## src/rtl/obuf_share_pkg.sv

```systemverilog
// -----------------------------------------------------------------------------
// obuf_share_pkg
// Shared types and helpers for the output-pin sharing arbiter.
//   arb_state_e : arbiter FSM states (IDLE / OWN / GAP)
//   rr_pick_t   : result of a round-robin pick (index + one-hot vector)
//   rr_pick()   : first requester at or after a pointer, wrapping at num_req
// Vectors are sized for the largest supported requester count (8); callers
// zero-extend narrower request vectors.
// -----------------------------------------------------------------------------
package obuf_share_pkg;

  localparam int unsigned MAX_REQ = 8;
  localparam int unsigned IDX_W   = 3;
  localparam int unsigned CNT_W   = IDX_W + 1;

  typedef enum logic [1:0] {
    ST_IDLE = 2'd0,
    ST_OWN  = 2'd1,
    ST_GAP  = 2'd2
  } arb_state_e;

  typedef struct packed {
    logic [IDX_W-1:0]   idx;
    logic [MAX_REQ-1:0] onehot;
  } rr_pick_t;

  // Cyclic priority search starting at ptr. An all-zero onehot means no
  // requester is active. ptr must be below num_req, so ptr+i stays below
  // 2*num_req and a single conditional subtract performs the wrap.
  function automatic rr_pick_t rr_pick(input logic [MAX_REQ-1:0] req,
                                       input logic [IDX_W-1:0]   ptr,
                                       input logic [CNT_W-1:0]   num_req);
    rr_pick_t         res;
    logic [CNT_W-1:0] cand;
    res = '0;
    for (int i = 0; i < MAX_REQ; i++) begin
      cand = {1'b0, ptr} + CNT_W'(i);
      if (cand >= num_req) begin
        cand = cand - num_req;
      end else begin
        cand = cand;
      end
      if ((res.onehot == '0) && (CNT_W'(i) < num_req) && req[cand[IDX_W-1:0]]) begin
        res.idx                      = cand[IDX_W-1:0];
        res.onehot[cand[IDX_W-1:0]] = 1'b1;
      end else begin
        res = res;
      end
    end
    return res;
  endfunction

endpackage

```

## src/rtl/obuf_pwm_gate.sv

```systemverilog
// -----------------------------------------------------------------------------
// obuf_pwm_gate
// Free-running PWM counter plus brightness compare, reusable by any pin bank.
//   clk_i    : system clock
//   rst_i    : synchronous active-high reset (counter to 0)
//   duty_i   : brightness, 0 = always off, all-ones = always on
//   pwm_on_o : high while the current PWM slot is "on"
// -----------------------------------------------------------------------------
module obuf_pwm_gate #(
  parameter int unsigned PWM_BITS = 8
) (
  input  logic                clk_i,
  input  logic                rst_i,
  input  logic [PWM_BITS-1:0] duty_i,
  output logic                pwm_on_o
);

  logic [PWM_BITS-1:0] pwm_cnt_q;
  logic [PWM_BITS-1:0] pwm_cnt_d;

  // Counter wraps naturally from all-ones to zero.
  always_comb begin
    pwm_cnt_d = pwm_cnt_q + PWM_BITS'(1);
  end

  // Counter register.
  always_ff @(posedge clk_i) begin
    if (rst_i) begin
      pwm_cnt_q <= '0;
    end else begin
      pwm_cnt_q <= pwm_cnt_d;
    end
  end

  // All-ones duty must be fully on; the plain compare alone would leave one
  // dark slot per period when the counter equals all-ones.
  assign pwm_on_o = (&duty_i) | (pwm_cnt_q < duty_i);

endmodule

```

## src/rtl/obuf_share_arbiter.sv

```systemverilog
// -----------------------------------------------------------------------------
// obuf_share_arbiter
// Shares one bank of board output pins between NUM_REQ requesters with
// round-robin ownership, a minimum-tenure preemption timer, an all-low guard
// gap between owners, and a global PWM brightness gate.
//   clk_i  : system clock
//   rst_i  : synchronous active-high reset
//   req_i  : level request per requester
//   data_i : pin values, requester k at [k*PIN_W +: PIN_W]
//   duty_i : PWM brightness
//   gnt_o  : registered one-hot grant
//   pin_o  : registered pin values to the OBUF inputs
//   busy_o : registered, high whenever the FSM is not IDLE
// -----------------------------------------------------------------------------
module obuf_share_arbiter
  import obuf_share_pkg::*;
#(
  parameter int unsigned NUM_REQ     = 4,
  parameter int unsigned PIN_W       = 4,
  parameter int unsigned HOLD_CYCLES = 1024,
  parameter int unsigned GAP_CYCLES  = 2,
  parameter int unsigned PWM_BITS    = 8
) (
  input  logic                     clk_i,
  input  logic                     rst_i,
  input  logic [NUM_REQ-1:0]       req_i,
  input  logic [NUM_REQ*PIN_W-1:0] data_i,
  input  logic [PWM_BITS-1:0]      duty_i,
  output logic [NUM_REQ-1:0]       gnt_o,
  output logic [PIN_W-1:0]         pin_o,
  output logic                     busy_o
);

  localparam int unsigned       HOLD_W   = $clog2(HOLD_CYCLES);
  localparam int unsigned       GAP_W    = $clog2(GAP_CYCLES + 1);
  localparam logic [HOLD_W-1:0] HOLD_MAX = HOLD_W'(HOLD_CYCLES - 1);
  localparam logic [GAP_W-1:0]  GAP_LAST = GAP_W'(GAP_CYCLES - 1);
  localparam logic [IDX_W-1:0]  LAST_IDX = IDX_W'(NUM_REQ - 1);

  arb_state_e          state_q, state_d;
  logic [NUM_REQ-1:0]  gnt_q, gnt_d;
  logic [PIN_W-1:0]    pin_q, pin_d;
  logic                busy_q, busy_d;
  logic [IDX_W-1:0]    rr_ptr_q, rr_ptr_d;
  logic [IDX_W-1:0]    owner_q, owner_d;
  logic [HOLD_W-1:0]   hold_cnt_q, hold_cnt_d;
  logic [GAP_W-1:0]    gap_cnt_q, gap_cnt_d;

  logic                pwm_on_s;
  logic [MAX_REQ-1:0]  req_pad_s;
  rr_pick_t            pick_s;
  logic                pick_any_s;
  logic [PIN_W-1:0]    owner_data_s;
  logic                owner_req_s;
  logic                others_req_s;

  obuf_pwm_gate #(
    .PWM_BITS (PWM_BITS)
  ) u_pwm_gate (
    .clk_i    (clk_i),
    .rst_i    (rst_i),
    .duty_i   (duty_i),
    .pwm_on_o (pwm_on_s)
  );

  // Request decode: padded vector, round-robin candidate, owner data/req.
  always_comb begin
    req_pad_s                 = '0;
    req_pad_s[NUM_REQ-1:0]    = req_i;
    pick_s                    = rr_pick(req_pad_s, rr_ptr_q, CNT_W'(NUM_REQ));
    pick_any_s                = |pick_s.onehot;
    owner_req_s               = req_pad_s[owner_q];
    // gnt_q is the owner's one-hot while in OWN, so this masks out the owner.
    others_req_s              = |(req_i & ~gnt_q);
    owner_data_s              = '0;
    for (int k = 0; k < NUM_REQ; k++) begin
      owner_data_s = (owner_q == IDX_W'(k)) ? data_i[k*PIN_W +: PIN_W] : owner_data_s;
    end
  end

  // Arbiter next-state and output logic.
  always_comb begin
    state_d    = state_q;
    gnt_d      = gnt_q;
    pin_d      = '0;
    rr_ptr_d   = rr_ptr_q;
    owner_d    = owner_q;
    hold_cnt_d = hold_cnt_q;
    gap_cnt_d  = gap_cnt_q;
    case (state_q)
      ST_IDLE: begin
        if (pick_any_s) begin
          state_d    = ST_OWN;
          gnt_d      = pick_s.onehot[NUM_REQ-1:0];
          owner_d    = pick_s.idx;
          hold_cnt_d = '0;
        end else begin
          gnt_d = '0;
        end
      end
      ST_OWN: begin
        // Release and preempt collapse into one exit path.
        if (!owner_req_s || ((hold_cnt_q == HOLD_MAX) && others_req_s)) begin
          state_d    = ST_GAP;
          gnt_d      = '0;
          rr_ptr_d   = (owner_q == LAST_IDX) ? IDX_W'(0) : (owner_q + IDX_W'(1));
          hold_cnt_d = '0;
          gap_cnt_d  = '0;
        end else begin
          pin_d      = owner_data_s & {PIN_W{pwm_on_s}};
          hold_cnt_d = (hold_cnt_q == HOLD_MAX) ? hold_cnt_q : (hold_cnt_q + HOLD_W'(1));
        end
      end
      ST_GAP: begin
        if (gap_cnt_q == GAP_LAST) begin
          gap_cnt_d = '0;
          if (pick_any_s) begin
            state_d    = ST_OWN;
            gnt_d      = pick_s.onehot[NUM_REQ-1:0];
            owner_d    = pick_s.idx;
            hold_cnt_d = '0;
          end else begin
            state_d = ST_IDLE;
          end
        end else begin
          gap_cnt_d = gap_cnt_q + GAP_W'(1);
        end
      end
      default: begin
        state_d = ST_IDLE;
        gnt_d   = '0;
      end
    endcase
    busy_d = (state_d != ST_IDLE);
  end

  // State and output registers.
  always_ff @(posedge clk_i) begin
    if (rst_i) begin
      state_q    <= ST_IDLE;
      gnt_q      <= '0;
      pin_q      <= '0;
      busy_q     <= 1'b0;
      rr_ptr_q   <= '0;
      owner_q    <= '0;
      hold_cnt_q <= '0;
      gap_cnt_q  <= '0;
    end else begin
      state_q    <= state_d;
      gnt_q      <= gnt_d;
      pin_q      <= pin_d;
      busy_q     <= busy_d;
      rr_ptr_q   <= rr_ptr_d;
      owner_q    <= owner_d;
      hold_cnt_q <= hold_cnt_d;
      gap_cnt_q  <= gap_cnt_d;
    end
  end

  assign gnt_o  = gnt_q;
  assign pin_o  = pin_q;
  assign busy_o = busy_q;

endmodule

```

## config.mk

```make
export PLATFORM = asap7
export DESIGN_NAME = obuf_share_arbiter
export DESIGN_NICKNAME = d
export VERILOG_FILES = /design/src/rtl/obuf_share_pkg.sv /design/src/rtl/obuf_pwm_gate.sv /design/src/rtl/obuf_share_arbiter.sv
export SDC_FILE = /design/constraint.sdc
export NUM_CORES = 1
export LEC_CHECK = 0
export ABC_AREA = 1
export ABC_CLOCK_PERIOD_IN_PS = 560
export BUFFER_PORTS_ARGS = -buffer_cell BUFx2_ASAP7_75t_R
export CORE_AREA = 1.2 1.2 10.3 8.7
export CORNER = TC
export CTS_BUF_LIST = BUFx8_ASAP7_75t_R
export DETAILED_ROUTE_END_ITERATION = 6
export DIE_AREA = 0 0 11.5 9.9
export PLACE_DENSITY = 0.92
export SLEW_MARGIN = 10
export SYNTH_ARGS = -nofsm -noshare
export SYNTH_HDL_FRONTEND = slang
export SYNTH_SLANG_ARGS = --single-unit
```

## constraint.sdc

```tcl
# times in ps, capacitances in fF
create_clock -name clk_i -period 560 [get_ports clk_i]
set_input_delay 56 -clock clk_i [delete_from_list [all_inputs] [get_ports clk_i]]
set_output_delay 56 -clock clk_i [all_outputs]
set_load 2 [all_outputs]
```

==> results_dict.tcl, run 1 <==
set metrics [dict create \
    status "finished, final reports clean" \
    cap_violations 0 \
    die_height_um 9.90 \
    post-route-util_pct 65.0 \
    busiest_layer "M2" \
    die_x_um 11.5 \
    grt_util_m3_pct 13.9 \
    portBuffers 38 \
    period_share_pct 85.6 \
    worst_ep_arrival_time_ps 513 \
    cts_root_buffer "BUFx8" \
    clkLatencyLatePin_ps 48 \
    slew_headroom_pct 59.2 \
    clock.fmax_ghz 2.09 \
    layout_common_cells "INVx1 (54), BUFx2 (38), DFFHQNx1 (36)" \
    grt_pass1_vias 2596 \
    combPwrFrac_pct 60.5 \
    first_pass_iters 3 \
    hold_buffers 0 \
    diodes 0 \
    internal_power_mw 0.238 \
    rsz0062_at_grt "no" \
    viasPerCell 6.91 \
    p_leak_nw 35.6 \
    synthDistinctLibCells 34 \
    p_clk_share_pct 14.6 \
    initial_core_util_pct 58.0 \
    yosys.area_share.xor_xnor_pct 1.26 \
    synth_compound_area_share_pct 31.3 \
    startpoint_type "flop" \
    setup_viol_count_final 0 \
    synthAdderAreaFrac_pct 0 \
    crit_type "reg -> reg" \
    grt_overflow_total 0 \
    ant_nets 0 \
    clock_skew_ps 2.70 \
    tightest_slew_ps 131 \
    power.switching_mw 0.209 \
    ys_seq_area_share_pct 27.5 \
    ctsResizeCount 0 \
    postCtsSetupBuffers 0 \
    cts_tree "built" \
    holdCritPathClass "in -> reg" \
    grt_usage_pct 7.83 \
    report.final.slew_viol_count 0 \
    cp_max_fo 8 \
    pwr-share-seq_pct 24.8 \
    grt_max_degree 18 \
    yosys.area_share.simple_pct 30.7 \
    cts.path.max_buffers 2 \
    syn-mean-instance-area_um2 0.120 \
    ys_warn_count 1 \
    wl_per_cell_um 1.75 \
    drive_above_1_share_pct 30.8 \
    nNetsFinal 386 \
    clk_pin_slew_ps 16 \
    num_vias 2842 \
    core_um2 65.7 \
    cts.htree.levels 2 \
    globalplace.congestion 0.531 \
    use_m4_pct 2.42 \
    required_ps 594 \
    fp-row-count 27 \
    numCtsBuffers 5 \
    post-route-min-period_ps 479 \
    syn_area_um2 38.1 \
    clock_sinks 36 \
    grt_pass1_wl_um 1180 \
    drtIter0Drc 62 \
    hpwl_um 562 \
    setup.worst_path.end_class "flop" \
    power_density_nw_per_um2 10500 \
    fin_setup_tns_ps 0 \
    hold_viol 0 \
    drt-total-wl_um 721 \
    peakVddDrop_mv 3.77 \
    syn_nets 348 \
    m2_usage_pct 20.3 \
    die_area_um2 114 \
    top_level_ports 39 \
    syn_to_final_growth_pct 12.0 \
    fillCellCount 327 \
    drc 0 \
    final_common_cell "INVx1" \
    synth_comb_area_leader "compound AO/OA/AOI/OAI gates" \
    swShare_pct 46.8 \
    synthCells 318 \
    ys_ff_latch 36 \
]
==> metrics by stage <==
step | hold slack [ps] | instances | setup WS (ps) | power, mW | area [um2]
global placement | 66.5 | 403 | 101 | 0.378 | 41.5
finish | 49.1 | 411 | 80.8 | 0.447 | 42.7
detailed placement | 65.7 | 403 | 87.2 | 0.382 | 41.5
floorplan | 62.9 | 318 | 138 | 0.359 | 38.1
global route | 49.5 | 411 | 58.0 | 0.463 | 42.7
CTS | 49.0 | 411 | 83.0 | 0.446 | 42.7
==> critical path: stages, from the launching register on <==
cell and delay (ps):
DFFHQNx1 88, INVx2 41, AND3x1 33, AOI21x1 20
NAND2x2 15, AOI21x1 26, NOR2x1 22, NAND2x1 22
OAI21x1 25, NOR3x2 23, NAND3x1 16, OAI21x1 39
NOR2x2 29, AOI21x1 31, NAND2x1 16, AOI21x1 14
==> Yosys cell counts <==
cell | count | share of area (%)
AO221x1 | 5 | 1.9
NOR2x2 | 6 | 2.3
INVx1 | 53 | 6.1
NAND3x1 | 2 | 0.84
BUFx6f | 1 | 0.38
DFFHQNx1 | 36 | 28
AND3x2 | 1 | 0.27
BUFx12f | 2 | 1.4
BUFx2 | 5 | 0.96
NOR2x1 | 25 | 5.7
OA211x2 | 2 | 0.61
AO32x1 | 2 | 0.61
AOI221x1 | 1 | 0.54
XNOR2x2 | 1 | 0.42
XOR2x2 | 2 | 0.84
INVx5 | 1 | 0.27
OAI21x1 | 28 | 8.6
AOI21x1 | 22 | 6.7
AND2x4 | 2 | 0.76
AO31x2 | 3 | 1.8
OA21x2 | 17 | 4.6
INVx2 | 1 | 0.15
AO22x1 | 9 | 3.1
NAND2x1 | 18 | 4.1
OR3x1 | 13 | 3.0
AND2x2 | 17 | 3.9
AND5x1 | 1 | 0.31
OA22x2 | 2 | 0.76
NAND2x2 | 6 | 2.3
AO21x1 | 9 | 2.1
NOR3x2 | 2 | 1.5
NOR3x1 | 2 | 0.84
AND3x1 | 20 | 4.6
OR2x2 | 1 | 0.23
==> power by group through the flow <==
stage / Sequential, mW / Clock, mW / Combinational [mW]
6_report: 0.111 / 0.0655 / 0.271
5_1_grt: 0.112 / 0.0683 / 0.283
4_1_cts: 0.111 / 0.0654 / 0.270
3_5_place_dp: 0.114 / 0 / 0.268
3_3_place_gp: 0.113 / 0 / 0.264
2_1_floorplan: 0.109 / 0 / 0.251
==> final cells by class <==
| cell class | instances | area, um2 | share of cell area [%] |
|---|---|---|---|
| Clock buffer | 6 | 1.05 | 2.46 |
| Clock inverter | 2 | 0.131 | 0.307 |
| Inverter | 55 | 2.48 | 5.80 |
| Multi-Input combinational cell | 219 | 24.1 | 56.5 |
| Sequential cell | 36 | 10.5 | 24.6 |
| Tap cell | 54 | 1.57 | 3.69 |
| Timing Repair Buffer | 39 | 2.86 | 6.69 |
==> state kept, by name, indices dropped and copies added, names as in the netlist <==
register              flops
u_pwm_gate.pwm_cnt_q      8
hold_cnt_q               10
gap_cnt_q                 2
state_q                   2
rr_ptr_q                  3
busy_o                    1
gnt_o                     4
pin_o                     4
owner_q                   2
==> routing by layer <==
| metal | vias up | wire, um |
|---|---|---|
| M4 | 11 | 86 |
| M7 | - | 0 |
| M3 | 178 | 318 |
| M5 | 0 | 13 |
| M2 | 1514 | 303 |
| M1 | 1139 | - |
| M6 | 0 | 0 |
==> path summary, 6_finish.rpt <==
check        depth (start not counted)                  startpoint                    endpoint  slack [ps]
max                                 15    rr_ptr_q[1]$_SDFFE_PP0P_       gnt_o[2]$_SDFFE_PP0P_          81
max reg2reg                         15    rr_ptr_q[1]$_SDFFE_PP0P_       gnt_o[2]$_SDFFE_PP0P_          81
min reg2reg                          3  hold_cnt_q[5]$_SDFFE_PP0P_  hold_cnt_q[5]$_SDFFE_PP0P_          68
min                                  3                  data_i[12]         pin_o[0]$_SDFF_PP0_          49
==> cell families (layout without fill, tap and decap cells) <==
logic type / Yosys count / in the layout
AND/OR/NAND/NOR: 116 / 116
flip-flops: 36 / 36
buffers and inverters: 63 / 102
XOR/XNOR: 3 / 3
AO/OA/AOI/OAI: 100 / 100
(Power assumes the default switching activity.)
==> run 2: changes to the inputs <==
Settings changed: CORE_AREA 1.2 1.2 10.3 8.7 to 1.2 1.2 12.9 10.8, DIE_AREA 0 0 11.5 9.9 to 0 0 14.1 12, PLACE_DENSITY 0.92 to 0.65.
==> run 2 against run 1 <==
Effect of this change: clock skew fell by 0.30 ps; final area grew 0.89%; setup slack lost 0.89 ps; die area grew 49%; critical endpoint is now gnt_o[3]$_SDFFE_PP0P_; non-clock buffer count is the same; global-route usage down 2.6 points.
==> results_dict.tcl, run 2 (synthesis gave the netlist of run 1 again) <==
set metrics [dict create \
    status "finished, final reports clean" \
    multi_input_area_um2 24.1 \
    post-route-min-period_ps 480 \
    post-place-ws_ps 85.3 \
    clkLatencyLatePin_ps 48 \
    endpoint "gnt_o[3]$_SDFFE_PP0P_" \
    largest_register "hold_cnt_q" \
    num_vias 2740 \
    report.final.slew_viol_count 0 \
    power_density_nw_per_um2 10200 \
    slowest_delay_ps 89 \
    fin_ws_ps 79.9 \
    layout_common_cells "INVx1 (53), BUFx2 (38), DFFHQNx1 (36)" \
    initial_core_util_pct 34.8 \
    tightest_slew_ps 129 \
    final_common_cell "INVx1" \
    clock_skew_ps 2.40 \
    diodes 0 \
    grt_pass1_wl_um 1170 \
    syn_to_final_growth_pct 13.0 \
    fp-row-count 35 \
    die_area_um2 169 \
    fillCellCount 570 \
    clk_pin_slew_ps 16 \
    cap_violations 0 \
    numCtsBuffers 5 \
    worst_ep_arrival_time_ps 512 \
    grt_pass1_vias 2658 \
    grt_overflow_total 0 \
    hold_viol 0 \
    regArea_um2 10.5 \
    place_area_um2 42.0 \
    crit_type "reg -> reg" \
    reg2regPathDepth 15 \
    startpoint_type "flop" \
    first_pass_iters 3 \
    p_leak_nw 35.5 \
    setup.worst_path.end_class "flop" \
    setup_viol_count_final 0 \
    cts.htree.levels 2 \
    r2r_start "rr_ptr_q[1]$_SDFFE_PP0P_" \
    cp_max_fo 8 \
    drtIter0Drc 42 \
    worstPathCellList "INVx2 > AND3x1 > AOI21x1 > NAND2x2 > AOI21x1 > NOR2x1 > NAND2x1 > OAI21x1 > NOR3x2 > NAND3x1 > OAI21x1 > NOR2x2 > AOI21x1 > NAND2x1 > AOI21x1" \
    postCtsSetupBuffers 0 \
    top_level_ports 39 \
    cts_tree "built" \
    grt_max_degree 18 \
    fin_hold_ws_ps 46.5 \
    wl_per_cell_um 1.63 \
    required_ps 592 \
    nNetsFinal 386 \
    core_um2 110 \
    drive_above_1_share_pct 31.1 \
    reg_top3 "hold_cnt_q: 10 flops, u_pwm_gate.pwm_cnt_q: 8 flops" \
    peakVddDrop_mv 2.45 \
    drt-total-wl_um 698 \
    hold_buffers 0 \
    portBuffers 38 \
    cts_root_buffer "BUFx8" \
    drc 0 \
    clock_sinks 36 \
    r2r-end "gnt_o[3]$_SDFFE_PP0P_" \
    die_x_um 14.1 \
    period_share_pct 85.7 \
    cts.path.max_buffers 2 \
    rsz0062_at_grt "no" \
    crit_top_cell "AOI21x1" \
    ctsResizeCount 0 \
    die_height_um 12 \
    viasPerCell 6.42 \
    holdCritPathClass "in -> reg" \
    ant_nets 0 \
    startpoint "rr_ptr_q[1]$_SDFFE_PP0P_" \
    grt_usage_pct 5.23 \
    worst_path_max_delay_cell "DFFHQNx1" \
    globalplace.congestion 0.541 \
    largest_reg_flops 10 \
    rrSetupSlack_ps 80 \
    slew_headroom_pct 59.8 \
    fin_setup_tns_ps 0 \
    hpwl_um 549 \
    design_area_um2 43.1 \
    clock.fmax_ghz 2.08 \
]
## run 2: cell count changes in the layout (fill, tap and decap cells not counted), sizes merged
cell	change
BUF	-1
INV	+1
## run 2: power by group
part / total, mW / internal (mW) / leakage (nW) / switching [mW]
logic: 0.268 / 0.102 / 26.1 / 0.166
registers: 0.111 / 0.0988 / 7.97 / 0.0122
clock network: 0.0616 / 0.0324 / 1.42 / 0.0292
## run 2: routing by layer
layer,vias to the layer above,global-route usage [%],wire (um)
M2,1454,12.7,294
M1,1139,-,-
M5,0,1.57,24
M6,0,0,0
M7,-,0,0
M3,119,9.87,335
M4,28,1.32,44
## run 2: worst min path at each step
stage	start	to	slack, ps	cells past startpoint
floorplan	gap_cnt_q[1]$_SDFFE_PP0P_	gap_cnt_q[1]$_SDFFE_PP0P_	63	2
global placement	gap_cnt_q[1]$_SDFFE_PP0P_	gap_cnt_q[1]$_SDFFE_PP0P_	65	2
detailed placement	gap_cnt_q[1]$_SDFFE_PP0P_	gap_cnt_q[1]$_SDFFE_PP0P_	67	2
CTS	data_i[14]	pin_o[2]$_SDFF_PP0_	46	3
global route	data_i[13]	pin_o[1]$_SDFF_PP0_	47	3
finish	data_i[14]	pin_o[2]$_SDFF_PP0_	47	3
## run 2: worst max-delay path, delay by kind of cell, from the launching register on
kind / cells / cell delay (ps)
compound gates: 6 / 155
buf+inv: 1 / 42
flops: 1 / 89
simple gates: 8 / 175
## run 2: through the flow
step,cells,utilization [%],power (mW)
after global routing,427,39.3,0.459
after CTS,427,39.3,0.443
final,427,39.3,0.441
after floorplan,318,-,0.359
after detailed placement,419,38.3,0.382
after global placement,419,38.3,0.381
## run 2: layout make-up
class,instances,share of cell area [%]
clock buffers,5,2.03
clock inverters,3,0.508
inverters,55,5.75
multi-input cells,219,56.0
flip-flops and latches,36,24.4
well taps,70,4.74
repair buffers,39,6.63
==> run 3: changes to the inputs <==
Settings changed: REMOVE_ABC_BUFFERS set to 1.
==> run 3 against run 2 <==
Effect of this change: sequential share of layout area hardly changed; fmax is 0.92% higher; die area stayed put; first-iteration DRC count is 50% higher; combinational power hardly changed; sequential power hardly changed.
==> results_dict.tcl, run 3 (synthesis gave the netlist of run 1 again) <==
set metrics [dict create \
    status "finished, final reports clean" \
    clkLatencyLatePin_ps 48 \
    period_share_pct 84.9 \
    final_common_cell "INVx1" \
    largest_register "hold_cnt_q" \
    cts.path.max_buffers 2 \
    post-route-min-period_ps 476 \
    hold_buffers 0 \
    tightest_slew_ps 131 \
    core_um2 110 \
    fin_setup_tns_ps 0 \
    holdCritPathClass "in -> reg" \
    drt-total-wl_um 687 \
    grt_max_degree 18 \
    grt_usage_pct 5.07 \
    clock_sinks 36 \
    cap_violations 0 \
    die_x_um 14.1 \
    hold_viol 0 \
    grt_overflow_total 0 \
    die_area_um2 169 \
    worstPathCellList "INVx2 > AND3x1 > AOI21x1 > NAND2x2 > AOI21x1 > NOR2x1 > NAND2x1 > OAI21x1 > NOR3x2 > NAND3x1 > OAI21x1 > NOR2x2 > AOI21x1 > NAND2x1 > AOI21x1" \
    required_ps 592 \
    viasPerCell 6.41 \
    hpwl_um 559 \
    grt_pass1_vias 2547 \
    slowest_delay_ps 89 \
    top_level_ports 39 \
    cp_max_fo 8 \
    setup.worst_path.end_class "flop" \
    crit_top_cell "AOI21x1" \
    largest_reg_flops 10 \
    fin_hold_ws_ps 48.3 \
    cts_tree "built" \
    reg2regPathDepth 15 \
    worst_path_max_delay_cell "DFFHQNx1" \
    hp-start "data_i[12]" \
    multi_input_area_um2 24.1 \
    clk_pin_slew_ps 15 \
    worst_ep_arrival_time_ps 508 \
    grt_pass1_wl_um 1150 \
    cts_root_buffer "BUFx8" \
    syn_to_final_growth_pct 12.9 \
    dpl.cell_count 419 \
    ant_nets 0 \
    post-place-ws_ps 87.0 \
    slew_headroom_pct 59.0 \
    nNetsFinal 386 \
    die_height_um 12 \
    first_pass_iters 4 \
    startpoint_type "flop" \
    fin_cells 427 \
    rrSetupSlack_ps 84 \
    report.final.slew_viol_count 0 \
    r2r-end "gnt_o[0]$_SDFFE_PP0P_" \
    ctsResizeCount 0 \
    fin_ws_ps 84.3 \
    numCtsBuffers 5 \
    cts.htree.levels 2 \
    portBuffers 38 \
    num_vias 2737 \
    hold_path_end "pin_o[0]$_SDFF_PP0_" \
    drtIter0Drc 63 \
    globalplace.congestion 0.549 \
    initial_core_util_pct 34.8 \
    clock_skew_ps 2.38 \
    r2r_start "rr_ptr_q[1]$_SDFFE_PP0P_" \
    diodes 0 \
    postCtsSetupBuffers 0 \
    peakVddDrop_mv 2.11 \
    fillCellCount 529 \
    clock.fmax_ghz 2.10 \
    reg_top3 "hold_cnt_q: 10 flops, u_pwm_gate.pwm_cnt_q: 8 flops" \
    regArea_um2 10.5 \
    crit_type "reg -> reg" \
    setup_viol_count_final 0 \
    rsz0062_at_grt "no" \
    layout_common_cells "INVx1 (54), BUFx2 (38), DFFHQNx1 (36)" \
    worstHoldPathCells 3 \
    fp-row-count 35 \
    drive_above_1_share_pct 30.8 \
    drc 0 \
    p_leak_nw 35.4 \
    power_density_nw_per_um2 10200 \
    wl_per_cell_um 1.61 \
]
[run 3: cell count changes in the layout (fill, tap and decap cells not counted)]
cell	change
INVx4	-1
INVx1	+1
[run 3: per-stage QoR]
step | utilization [%] | cell area [um2] | power [mW]
2_1_floorplan | - | 37.1 | 0.348
3_3_place_gp | 38.3 | 42.0 | 0.381
3_5_place_dp | 38.3 | 42.0 | 0.383
4_1_cts | 39.2 | 43.0 | 0.440
5_1_grt | 39.2 | 43.0 | 0.456
6_report | 39.2 | 43.0 | 0.438
[run 3: worst max path at each step]
stage                             start               endpoint  slack [ps]
2_1_floorplan  rr_ptr_q[0]$_SDFFE_PP0P_  gnt_o[0]$_SDFFE_PP0P_          58
3_3_place_gp   rr_ptr_q[1]$_SDFFE_PP0P_  gnt_o[3]$_SDFFE_PP0P_          98
3_5_place_dp   rr_ptr_q[1]$_SDFFE_PP0P_  gnt_o[2]$_SDFFE_PP0P_          87
4_1_cts        rr_ptr_q[1]$_SDFFE_PP0P_  gnt_o[2]$_SDFFE_PP0P_          84
5_1_grt        rr_ptr_q[1]$_SDFFE_PP0P_  gnt_o[3]$_SDFFE_PP0P_          58
6_report       rr_ptr_q[1]$_SDFFE_PP0P_  gnt_o[0]$_SDFFE_PP0P_          84
[run 3: layout make-up]
| type | instances | share of cell area, % |
|---|---|---|
| multi-input combinational | 219 | 56.0 |
| clock inverter | 3 | 0.407 |
| tap | 70 | 4.74 |
| clock buffer | 5 | 2.03 |
| sequential | 36 | 24.4 |
| timing repair buffer | 39 | 6.64 |
| inverter | 55 | 5.76 |
[run 3: power breakdown]
group	leakage (nW)	switching (mW)	total, mW	internal, mW
clock	1.35	0.0269	0.0587	0.0318
combinational	26.1	0.166	0.267	0.102
sequential	7.97	0.0126	0.112	0.0989
[run 3: per-layer routing]
metal	wire (um)	vias to the layer above	track usage, %
M1	-	1139	-
M2	300	1447	12.7
M3	302	127	9.14
M4	59	24	1.04
M5	24	0	1.88
M6	0	0	0
M7	0	-	0
[run 3: critical path, delay by kind of cell, from the launching register on]
kind,cells,cell delay (ps)
buffers and inverters,1,41
flip-flops,1,89
AND/OR/NAND/NOR,8,172
AO/OA/AOI/OAI,6,153
